## config.mk

```make
export PLATFORM = asap7
export DESIGN_NAME = uart_tx_fifo_ctrl
export DESIGN_NICKNAME = d
export VERILOG_FILES = /design/src/rtl/uart_pkg.sv /design/src/rtl/uart_sync_fifo.sv /design/src/rtl/uart_tx_fifo_ctrl.sv
export SDC_FILE = /design/constraint.sdc
export NUM_CORES = 1
export LEC_CHECK = 0
export BUFFER_PORTS_ARGS = -buffer_cell BUFx2_ASAP7_75t_R
export CAP_MARGIN = 15
export CORE_ASPECT_RATIO = 1.4
export CORE_MARGIN = 1.5
export CORE_UTILIZATION = 55
export CORNER = WC
export DETAILED_ROUTE_END_ITERATION = 7
export PLACE_DENSITY_LB_ADDON = 0.08
export SYNTH_ARGS = -nofsm -noshare
export SYNTH_HDL_FRONTEND = slang
export SYNTH_SLANG_ARGS = --single-unit
export TNS_END_PERCENT = 30
```

## constraint.sdc

```tcl
# times in ps, capacitances in fF
create_clock -name i_Clock -period 815 [get_ports i_Clock]
set_input_delay 81.5 -clock i_Clock [delete_from_list [all_inputs] [get_ports i_Clock]]
set_output_delay 81.5 -clock i_Clock [all_outputs]
set_load 3 [all_outputs]
```

## src/rtl/uart_pkg.sv

```systemverilog
// uart_pkg: shared types and defaults for the UART transmit-side FIFO controller.
//   state_t    - launch FSM state encoding (IDLE, WAIT)
//   DATA_W_DEF - default byte width
package uart_pkg;

   localparam int DATA_W_DEF = 8;

   typedef enum logic [1:0] {
      IDLE = 2'd0,
      WAIT = 2'd1
   } state_t;

endpackage : uart_pkg

```

## src/rtl/uart_sync_fifo.sv

```systemverilog
// uart_sync_fifo: single-clock FIFO with registered occupancy and a sticky overflow flag.
// Ports:
//   clk, rst_n         - clock, asynchronous active-low reset
//   wr_dv, wr_data     - write strobe and data
//   rd_en              - pop request (ignored when empty)
//   ovf_clr            - clears the overflow flag (a simultaneous drop wins)
//   rd_data            - entry at the read pointer (valid whenever not empty)
//   full, empty, count - occupancy status, all derived from the count register
//   overflow           - sticky: a write arrived while full with no pop
// DEPTH must be a power of two (>= 2) so the pointers wrap naturally.
module uart_sync_fifo
   import uart_pkg::*;
#(
   parameter int DEPTH  = 16,
   parameter int DATA_W = DATA_W_DEF
) (
   input  logic                       clk,
   input  logic                       rst_n,
   input  logic                       wr_dv,
   input  logic [DATA_W-1:0]          wr_data,
   input  logic                       rd_en,
   input  logic                       ovf_clr,
   output logic [DATA_W-1:0]          rd_data,
   output logic                       full,
   output logic                       empty,
   output logic [$clog2(DEPTH):0]     count,
   output logic                       overflow
);

   localparam int AW = $clog2(DEPTH);
   localparam int CW = AW + 1;

   logic [DATA_W-1:0] mem_r [DEPTH];
   logic [AW-1:0]     wr_ptr_r;
   logic [AW-1:0]     rd_ptr_r;
   logic [CW-1:0]     count_r;
   logic [CW-1:0]     count_nxt_s;
   logic              overflow_r;
   logic              pop_s;
   logic              wr_acc_s;
   logic              drop_s;

   // Flags come straight from the count register, so they change only at a clock edge.
   assign full     = (count_r == CW'(DEPTH));
   assign empty    = (count_r == {CW{1'b0}});
   assign count    = count_r;
   assign overflow = overflow_r;
   assign rd_data  = mem_r[rd_ptr_r];

   // A pop frees a slot in the same cycle, so a write while full is still accepted then.
   assign pop_s    = rd_en & ~empty;
   assign wr_acc_s = wr_dv & (~full | pop_s);
   assign drop_s   = wr_dv & full & ~pop_s;

   // Next occupancy from the accept/pop pair.
   always_comb begin
      count_nxt_s = count_r;
      case ({wr_acc_s, pop_s})
         2'b10:   count_nxt_s = count_r + {{(CW-1){1'b0}}, 1'b1};
         2'b01:   count_nxt_s = count_r - {{(CW-1){1'b0}}, 1'b1};
         default: count_nxt_s = count_r;
      endcase
   end

   // Storage array; contents need no reset because count gates visibility.
   always_ff @(posedge clk) begin
      if (wr_acc_s) begin
         mem_r[wr_ptr_r] <= wr_data;
      end
   end

   // Pointers and occupancy; pointers wrap modulo DEPTH by width.
   always_ff @(posedge clk or negedge rst_n) begin
      if (!rst_n) begin
         wr_ptr_r <= {AW{1'b0}};
         rd_ptr_r <= {AW{1'b0}};
         count_r  <= {CW{1'b0}};
      end else begin
         if (wr_acc_s) begin
            wr_ptr_r <= wr_ptr_r + {{(AW-1){1'b0}}, 1'b1};
         end
         if (pop_s) begin
            rd_ptr_r <= rd_ptr_r + {{(AW-1){1'b0}}, 1'b1};
         end
         count_r <= count_nxt_s;
      end
   end

   // Sticky overflow; a drop in the same cycle as a clear keeps the flag set.
   always_ff @(posedge clk or negedge rst_n) begin
      if (!rst_n) begin
         overflow_r <= 1'b0;
      end else if (drop_s) begin
         overflow_r <= 1'b1;
      end else if (ovf_clr) begin
         overflow_r <= 1'b0;
      end else begin
         overflow_r <= overflow_r;
      end
   end

endmodule : uart_sync_fifo

```

## src/rtl/uart_tx_fifo_ctrl.sv

```systemverilog
// uart_tx_fifo_ctrl: queues received bytes and launches them one at a time into uart_tx.
// Ports:
//   i_Clock, i_Rst_n        - clock, asynchronous active-low reset
//   i_Wr_DV, i_Wr_Byte      - write strobe/data from uart_rx
//   o_Full, o_Empty, o_Count- FIFO occupancy status
//   o_Overflow, i_Ovf_Clr   - sticky dropped-write flag and its clear
//   o_Tx_DV, o_Tx_Byte      - one-cycle launch pulse and held byte to uart_tx
//   i_Tx_Active, i_Tx_Done  - status from uart_tx
// After reset the FSM sits in IDLE and waits for i_Tx_Active to drop, so a byte
// already inside uart_tx completes without being overrun.
module uart_tx_fifo_ctrl
   import uart_pkg::*;
#(
   parameter int DEPTH  = 16,
   parameter int DATA_W = DATA_W_DEF
) (
   input  logic                   i_Clock,
   input  logic                   i_Rst_n,
   input  logic                   i_Wr_DV,
   input  logic [DATA_W-1:0]      i_Wr_Byte,
   output logic                   o_Full,
   output logic                   o_Empty,
   output logic [$clog2(DEPTH):0] o_Count,
   output logic                   o_Overflow,
   input  logic                   i_Ovf_Clr,
   output logic                   o_Tx_DV,
   output logic [DATA_W-1:0]      o_Tx_Byte,
   input  logic                   i_Tx_Active,
   input  logic                   i_Tx_Done
);

   state_t            state_r;
   state_t            state_nxt_s;
   logic              pop_s;
   logic [DATA_W-1:0] fifo_rd_data_s;
   logic              tx_dv_r;
   logic [DATA_W-1:0] tx_byte_r;

   uart_sync_fifo #(
      .DEPTH  (DEPTH),
      .DATA_W (DATA_W)
   ) u_fifo (
      .clk      (i_Clock),
      .rst_n    (i_Rst_n),
      .wr_dv    (i_Wr_DV),
      .wr_data  (i_Wr_Byte),
      .rd_en    (pop_s),
      .ovf_clr  (i_Ovf_Clr),
      .rd_data  (fifo_rd_data_s),
      .full     (o_Full),
      .empty    (o_Empty),
      .count    (o_Count),
      .overflow (o_Overflow)
   );

   // Launch FSM next-state and pop decision.
   always_comb begin
      state_nxt_s = state_r;
      pop_s       = 1'b0;
      case (state_r)
         IDLE: begin
            if (!o_Empty && !i_Tx_Active) begin
               pop_s       = 1'b1;
               state_nxt_s = WAIT;
            end else begin
               state_nxt_s = IDLE;
            end
         end
         WAIT: begin
            if (i_Tx_Done) begin
               state_nxt_s = IDLE;
            end else begin
               state_nxt_s = WAIT;
            end
         end
         default: begin
            state_nxt_s = IDLE;
         end
      endcase
   end

   // FSM state register.
   always_ff @(posedge i_Clock or negedge i_Rst_n) begin
      if (!i_Rst_n) begin
         state_r <= IDLE;
      end else begin
         state_r <= state_nxt_s;
      end
   end

   // Launch registers: the pulse lasts one cycle, the byte holds until the next pop.
   always_ff @(posedge i_Clock or negedge i_Rst_n) begin
      if (!i_Rst_n) begin
         tx_dv_r   <= 1'b0;
         tx_byte_r <= {DATA_W{1'b0}};
      end else begin
         tx_dv_r <= pop_s;
         if (pop_s) begin
            tx_byte_r <= fifo_rd_data_s;
         end else begin
            tx_byte_r <= tx_byte_r;
         end
      end
   end

   assign o_Tx_DV   = tx_dv_r;
   assign o_Tx_Byte = tx_byte_r;

endmodule : uart_tx_fifo_ctrl

```

# --- After elaboration in Yosys (flattened, before gate mapping) ---
# Memory sizes are Yosys's and may differ from the RTL's. A register that Yosys moved wholly into a read port is not among the register bits.
# Cells that the tools add are included.
classes:
  n_addsub: 4
  n_eq_ne: 4
  muxes: 10
  bitwise_logic: 8
  n_reduce_logical: 8
op_table:
  columns: ["operator", "count"]
  rows:
  - ["$pmux 5 s2", 1]
  - ["$add 4x1->4 const B", 2]
  - ["$mux 1", 8]
  - ["$add 5x1->5 const B", 1]
  - ["$eq 5x5->1 const B", 1]
  - ["$logic_not 5->1", 1]
  - ["$sub 5x1->5 const B", 1]
  - ["$and 1x1->1", 4]
  - ["$eq 2x1->1 const B", 2]
  - ["$pmux 2 s2", 1]
  - ["$reduce_bool 2->1", 2]
  - ["$logic_not 1->1", 3]
  - ["$not 1->1", 3]
  - ["$eq 2x2->1 const B", 1]
  - ["$logic_not 2->1", 1]
  - ["$logic_and 1x1->1", 1]
  - ["$or 1x1->1", 1]
word_totals:
  ff_bits: 17
  mem_bits_rw: 128
  input_bits: 14
  output_inout_bits: 17
  word_cells: 41
  memories: 1
memory_table:
  columns: ["name", "depth", "width", "read_ports", "rd_clocked_by_memory_dff", "write_ports", "line_no", "text"]
  rows:
  - ["u_fifo.mem_r", 16, 8, 1, 1, 1, "uart_sync_fifo.sv:33", "logic [DATA_W-1:0] mem_r [DEPTH];"]

# --- Logic depth before layout (Yosys ltp) ---
depth:
  depth_word: 10
  depth_mapped: 14
  ltp_nobuf: 12

# --- Modules after synthesis ---
# A second synthesis with hierarchy kept.
hier_totals:
  cells_unflattened: 810
  area_unflattened_um2: 105.792
by_module_without_submodules:
  columns: ["mod", "instances", "cells_each", "area_each_um2", "seq_area_each_um2"]
  rows:
  - ["uart_sync_fifo", 1, 768, 99.159, 42.632]
  - ["uart_tx_fifo_ctrl", 1, 42, 6.634, 3.791]

# --- Worst setup path after synthesis ---
# No wires, ideal clock.
synth_path:
  path_kind: "register -> register"
  start: "register u_fifo.count_r[2] (netlist: u_fifo.count[2])"
  end: "register u_fifo.count_r[3] (netlist: u_fifo.count[3])"
  setup_time_ps: 34.5
  arrival_time_ps: 600.3
  required_ps: 780.5
  slack_ps: 180.2
  path_stages_with_launch: 15
  path_buffers: 2
  synth_period_minus_slack_ps: 634.8
  cell_sequence: "DFFASRHQNx1 > AND4x2 > NAND2x2 > INVx2 > OR3x1 > BUFx6f > BUFx2 > NOR2x1 > FAx1 > INVx1 > FAx1 > INVx1 > OR3x1 > OA21x2 > XNOR2x2"
synth_between:
  elab_chain_cells: 10
  word_cells_on_any_way: 17
  classes_between: "add/sub: 2; eq/ne: 3; mux: 3; bitwise: 5; reduce/logical: 4"
synth_rtl:
  columns: ["element", "line_no", "text"]
  rows:
  - ["start, declared", "uart_sync_fifo.sv:36", "logic [CW-1:0] count_r;"]
  - ["start signal, assigned", "uart_sync_fifo.sv:77", "count_r <= {CW{1'b0}};"]
  - ["start signal, assigned", "uart_sync_fifo.sv:85", "count_r <= count_nxt_s;"]
  - ["$logic_not 5->1 *", "uart_sync_fifo.sv:45", "assign empty = (count_r == {CW{1'b0}});"]
  - ["net o_Empty", "uart_tx_fifo_ctrl.sv:22", "output logic o_Empty,"]
  - ["$logic_not 1->1", "uart_tx_fifo_ctrl.sv:62", "if (!o_Empty && !i_Tx_Active) begin"]
  - ["$logic_and 1x1->1", "uart_tx_fifo_ctrl.sv:62", null]
  - ["$mux 1", "uart_tx_fifo_ctrl.sv:62", null]
  - ["$mux 1", "uart_tx_fifo_ctrl.sv:60", "case (state_r)"]
  - ["$and 1x1->1 *", "uart_sync_fifo.sv:51", "assign pop_s = rd_en & ~empty;"]
  - ["$or 1x1->1", "uart_sync_fifo.sv:52", "assign wr_acc_s = wr_dv & (~full | pop_s);"]
  - ["$and 1x1->1", "uart_sync_fifo.sv:52", null]
  - ["$eq 2x1->1 / $eq 2x2->1 (equally long branches)", "uart_sync_fifo.sv:58", "case ({wr_acc_s, pop_s})"]
  - ["$pmux 5 s2 / $reduce_bool 2->1 (equally long branches)", null, null]
# Mark *: on every way through the listed nets, which the timed path passes. The rest lies on a longest branch.
# A chain may end at the register's enable or synchronous reset.

# --- Final worst setup path ---
layout_path:
  start: "register u_fifo.count_r[0] (netlist: u_fifo.count[0])"
  end: "register u_fifo.count_r[3] (netlist: u_fifo.count[3])"
layout_between:
  elab_chain_cells: 10
  word_cells_on_any_way: 17
  classes_between: "add/sub: 2; eq/ne: 3; mux: 3; bitwise: 5; reduce/logical: 4"
layout_rtl:
  columns: ["element", "line_no"]
  rows:
  - ["$logic_not 5->1", "uart_sync_fifo.sv:45"]
  - ["$logic_not 1->1", "uart_tx_fifo_ctrl.sv:62"]
  - ["$logic_and 1x1->1", "uart_tx_fifo_ctrl.sv:62"]
  - ["$mux 1", "uart_tx_fifo_ctrl.sv:62"]
  - ["$mux 1", "uart_tx_fifo_ctrl.sv:60"]
  - ["$and 1x1->1", "uart_sync_fifo.sv:51"]
  - ["$or 1x1->1", "uart_sync_fifo.sv:52"]
  - ["$and 1x1->1", "uart_sync_fifo.sv:52"]
  - ["$eq 2x1->1 / $eq 2x2->1 (equally long branches)", "uart_sync_fifo.sv:58"]
  - ["$pmux 5 s2 / $reduce_bool 2->1 (equally long branches)", null]
# Several ways; a longest one is shown, not always the timed one.

==> out/metrics.yaml <==
outcome: "finished, final reports clean"
crit_family: "simple AND/OR/NAND/NOR gates"
grt_usage_pct: 9.07
cp-end-kind: "flop"
die_area_um2: 284
leakage_uw: 1.24
startpoint: "u_fifo.count[0]"
row_count: 60
fin_tns_setup_ps: 0
worst_slew_pin_slew_ps: 262
crit_type: "flop to flop"
fill_cells: 1003
fin_crit_sh_pct: 69.6
drt_iter0_drc: 169
crit_path_max_fanout: 4
cp.arrival_ps: 665
power_density_nw_per_um2: 8610
r2r_start: "u_fifo.count[0]"
synth_cell_types: 33
cpPeakStageDelay_ps: 101
clk_path_buf_depth: 2
ys_warn_count: 1
dr.pass1.iters: 4
syn-cell-area_um2: 105
dp_hpwl_um: 1320
io_pins: 31
wl_per_cell_um: 2.31
antenna_cells: 0
ir_worst_vdd_uv: 2330
min_from: "i_Wr_DV"
relSlewSlack_pct: 18.0
area_growth_pct: 6.51
seq_area_frac_synth_pct: 44.2
clkTransAtPathRegs_ps: 25
final_cell_mix: "131 x NAND2x1, 131 x OA21x2, 128 x DFFHQNx1"
grt_max_degree: 66
gp_congestion: 0.546
grt_first_pass_wirelength_um: 3220
m3_length_um: 1080
wirelength_um: 2070
grt_pass1_vias: 6041
start_kind: "flop"
via_count: 6727
drt-m2-wl_um: 812
grt_overflow_total: 0
cap_violations: 0
io_buffers: 30
cts_made_buffers: 17
tritoncts: "built"
slew_viol_final: 0
grt_setup_unrepaired: "false"
synth-seq-cells: 152
clock-sinks: 152
worstPathCellList: "AND4x2 > NAND2x2 > INVx2 > OR3x1 > NOR2x1 > FAx1 > INVx1 > FAx1 > INVx1 > OR3x1 > OA21x2 > XNOR2x2"
clk_latency_ps: 125
hold_class: "input port to flop"
start_util_pct: 55.6
drive_gt1_share_pct: 39.3
drc: 0
fmax_mhz: 1760
final_area_um2: 112
syn_avg_cell_area_um2: 0.140
h-tree-depth: 4
fp.dieH_um: 19.4
core_area_um2: 189
cp_slowest_cell: "DFFASRHQNx1"
critPathBufInv: 3
totalPowerFinal_uw: 964
num-nets-final: 779
viasPerCell: 7.51
r2r_setup_slack_ps: 248
utilization_pct: 59.2
fp.dieW_um: 14.7
syn_inst: 750
whs_ps: 6.20
finClkSkew_ps: 8.93
dpl-instance-area_um2: 104
setup_viol: 0
wl_m4_um: 144
period_needed_ps: 567
cp.required_ps: 912
clockRootBuffer: "BUFx4"
hold_violations: 0
drtAntennaViolNets: 0
repair_timing:
action | 4_1_cts | 5_1_grt
setup buffers | 0 | 0
gates resized for setup | 0 | 0
hold buffers | 4 | 0
hold endpoints to repair | 26 | 0
through the flow:
step | cells | setup slack [ps]
6_report | 896 | 248
5_1_grt | 896 | 230
4_1_cts | 896 | 249
3_5_place_dp | 860 | 252
3_3_place_gp | 860 | 261
2_1_floorplan | 773 | 180
layer usage:
metal | vias up | GRT usage (%) | part of all wire, %
M1 | 2525 | - | -
M2 | 3824 | 20.7 | 39
M3 | 337 | 19.2 | 52
M4 | 41 | 1.88 | 6.9
M5 | 0 | 2.17 | 1.9
M6 | 0 | 0 | 0
M7 | - | 0 | 0
report_power, final:
group	internal [uW]	leakage, uW	switching (uW)
Clock	131	0.145	74.7
Sequential	323	0.478	60.4
Combinational	212	0.614	162
synthesized netlist by cell type:
| cell | count | share of area [%] |
|---|---|---|
| OR3x1 | 20 | 1.7 |
| BUFx12f | 9 | 2.2 |
| OA222x2 | 5 | 0.83 |
| DFFASRHQNx1 | 24 | 8.7 |
| OA21x2 | 131 | 13 |
| BUFx6f | 15 | 2.1 |
| INVx1 | 27 | 1.1 |
| INVx2 | 7 | 0.39 |
| BUFx2 | 30 | 2.1 |
| OR2x2 | 6 | 0.50 |
| XNOR2x1 | 2 | 0.33 |
| BUFx3 | 13 | 1.1 |
| TIEHIx1 | 1 | 0.042 |
| AND4x2 | 1 | 0.11 |
| OA211x2 | 7 | 0.78 |
| OA33x2 | 2 | 0.28 |
| AO221x1 | 25 | 3.5 |
| AND2x2 | 66 | 5.5 |
| XNOR2x2 | 7 | 1.1 |
| DFFHQNx1 | 128 | 36 |
| AO22x1 | 5 | 0.62 |
| OR5x1 | 1 | 0.11 |
| NAND3x1 | 1 | 0.15 |
| OAI21x1 | 5 | 0.55 |
| AO21x1 | 64 | 5.3 |
| OR4x1 | 7 | 0.68 |
| FAx1 | 2 | 0.39 |
| INVx3 | 1 | 0.069 |
| AOI21x1 | 2 | 0.22 |
| NOR2x1 | 3 | 0.25 |
| NAND2x2 | 1 | 0.14 |
| NAND2x1 | 131 | 11 |
| AND5x1 | 1 | 0.11 |
kinds of logic after synthesis:
logic type                 after synthesis  share of synthesized area, %
DFF                                    152                          44.2
adders and majority gates                2                         0.388
other                                    1                        0.0416
buffers and inverters                  102                          9.07
AOI/OAI and AO/OA                      246                          24.8
xor gates and xnor gates                 9                          1.40
and+or+nand+nor                        238                          20.1
worst register-to-register path: cells and delay by family (launching register included):
kind,cells,stage delay (ps)
AOI/OAI and AO/OA,1,29
adders and majority gates,2,93
DFF,1,101
and+or+nand+nor,5,204
buffers and inverters,3,72
xor gates and xnor gates,1,43
sequential cells by signal, indices dropped and copies added, names as in the netlist:
name             cells
state_r              1
u_fifo.overflow      1
o_Tx_Byte            8
u_fifo.count         5
u_fifo.mem_r       128
o_Tx_DV              1
u_fifo.rd_ptr_r      4
u_fifo.wr_ptr_r      4
cell type report:
class | instances | area, um2 | share of cell area [%]
Multi-Input combinational cell | 495 | 49.1 | 43.9
Sequential cell | 152 | 46.4 | 41.5
Clock buffer | 23 | 5.99 | 5.35
Tap cell | 120 | 3.50 | 3.13
Timing Repair Buffer | 38 | 2.83 | 2.53
Inverter | 35 | 1.69 | 1.51
Clock inverter | 9 | 1.36 | 1.21
Tie cell | 24 | 1.05 | 0.938
worst paths after layout:
kind                                      endpoint  cells after the start
worst min-delay path               u_fifo.overflow                      2
worst min register to register        o_Tx_Byte[6]                      1
worst max-delay path               u_fifo.count[3]                     12
min in group asynchronous             o_Tx_Byte[4]                      2
worst max register to register     u_fifo.count[3]                     12
max in group asynchronous       u_fifo.rd_ptr_r[2]                      2
(Power assumes the default switching activity.)
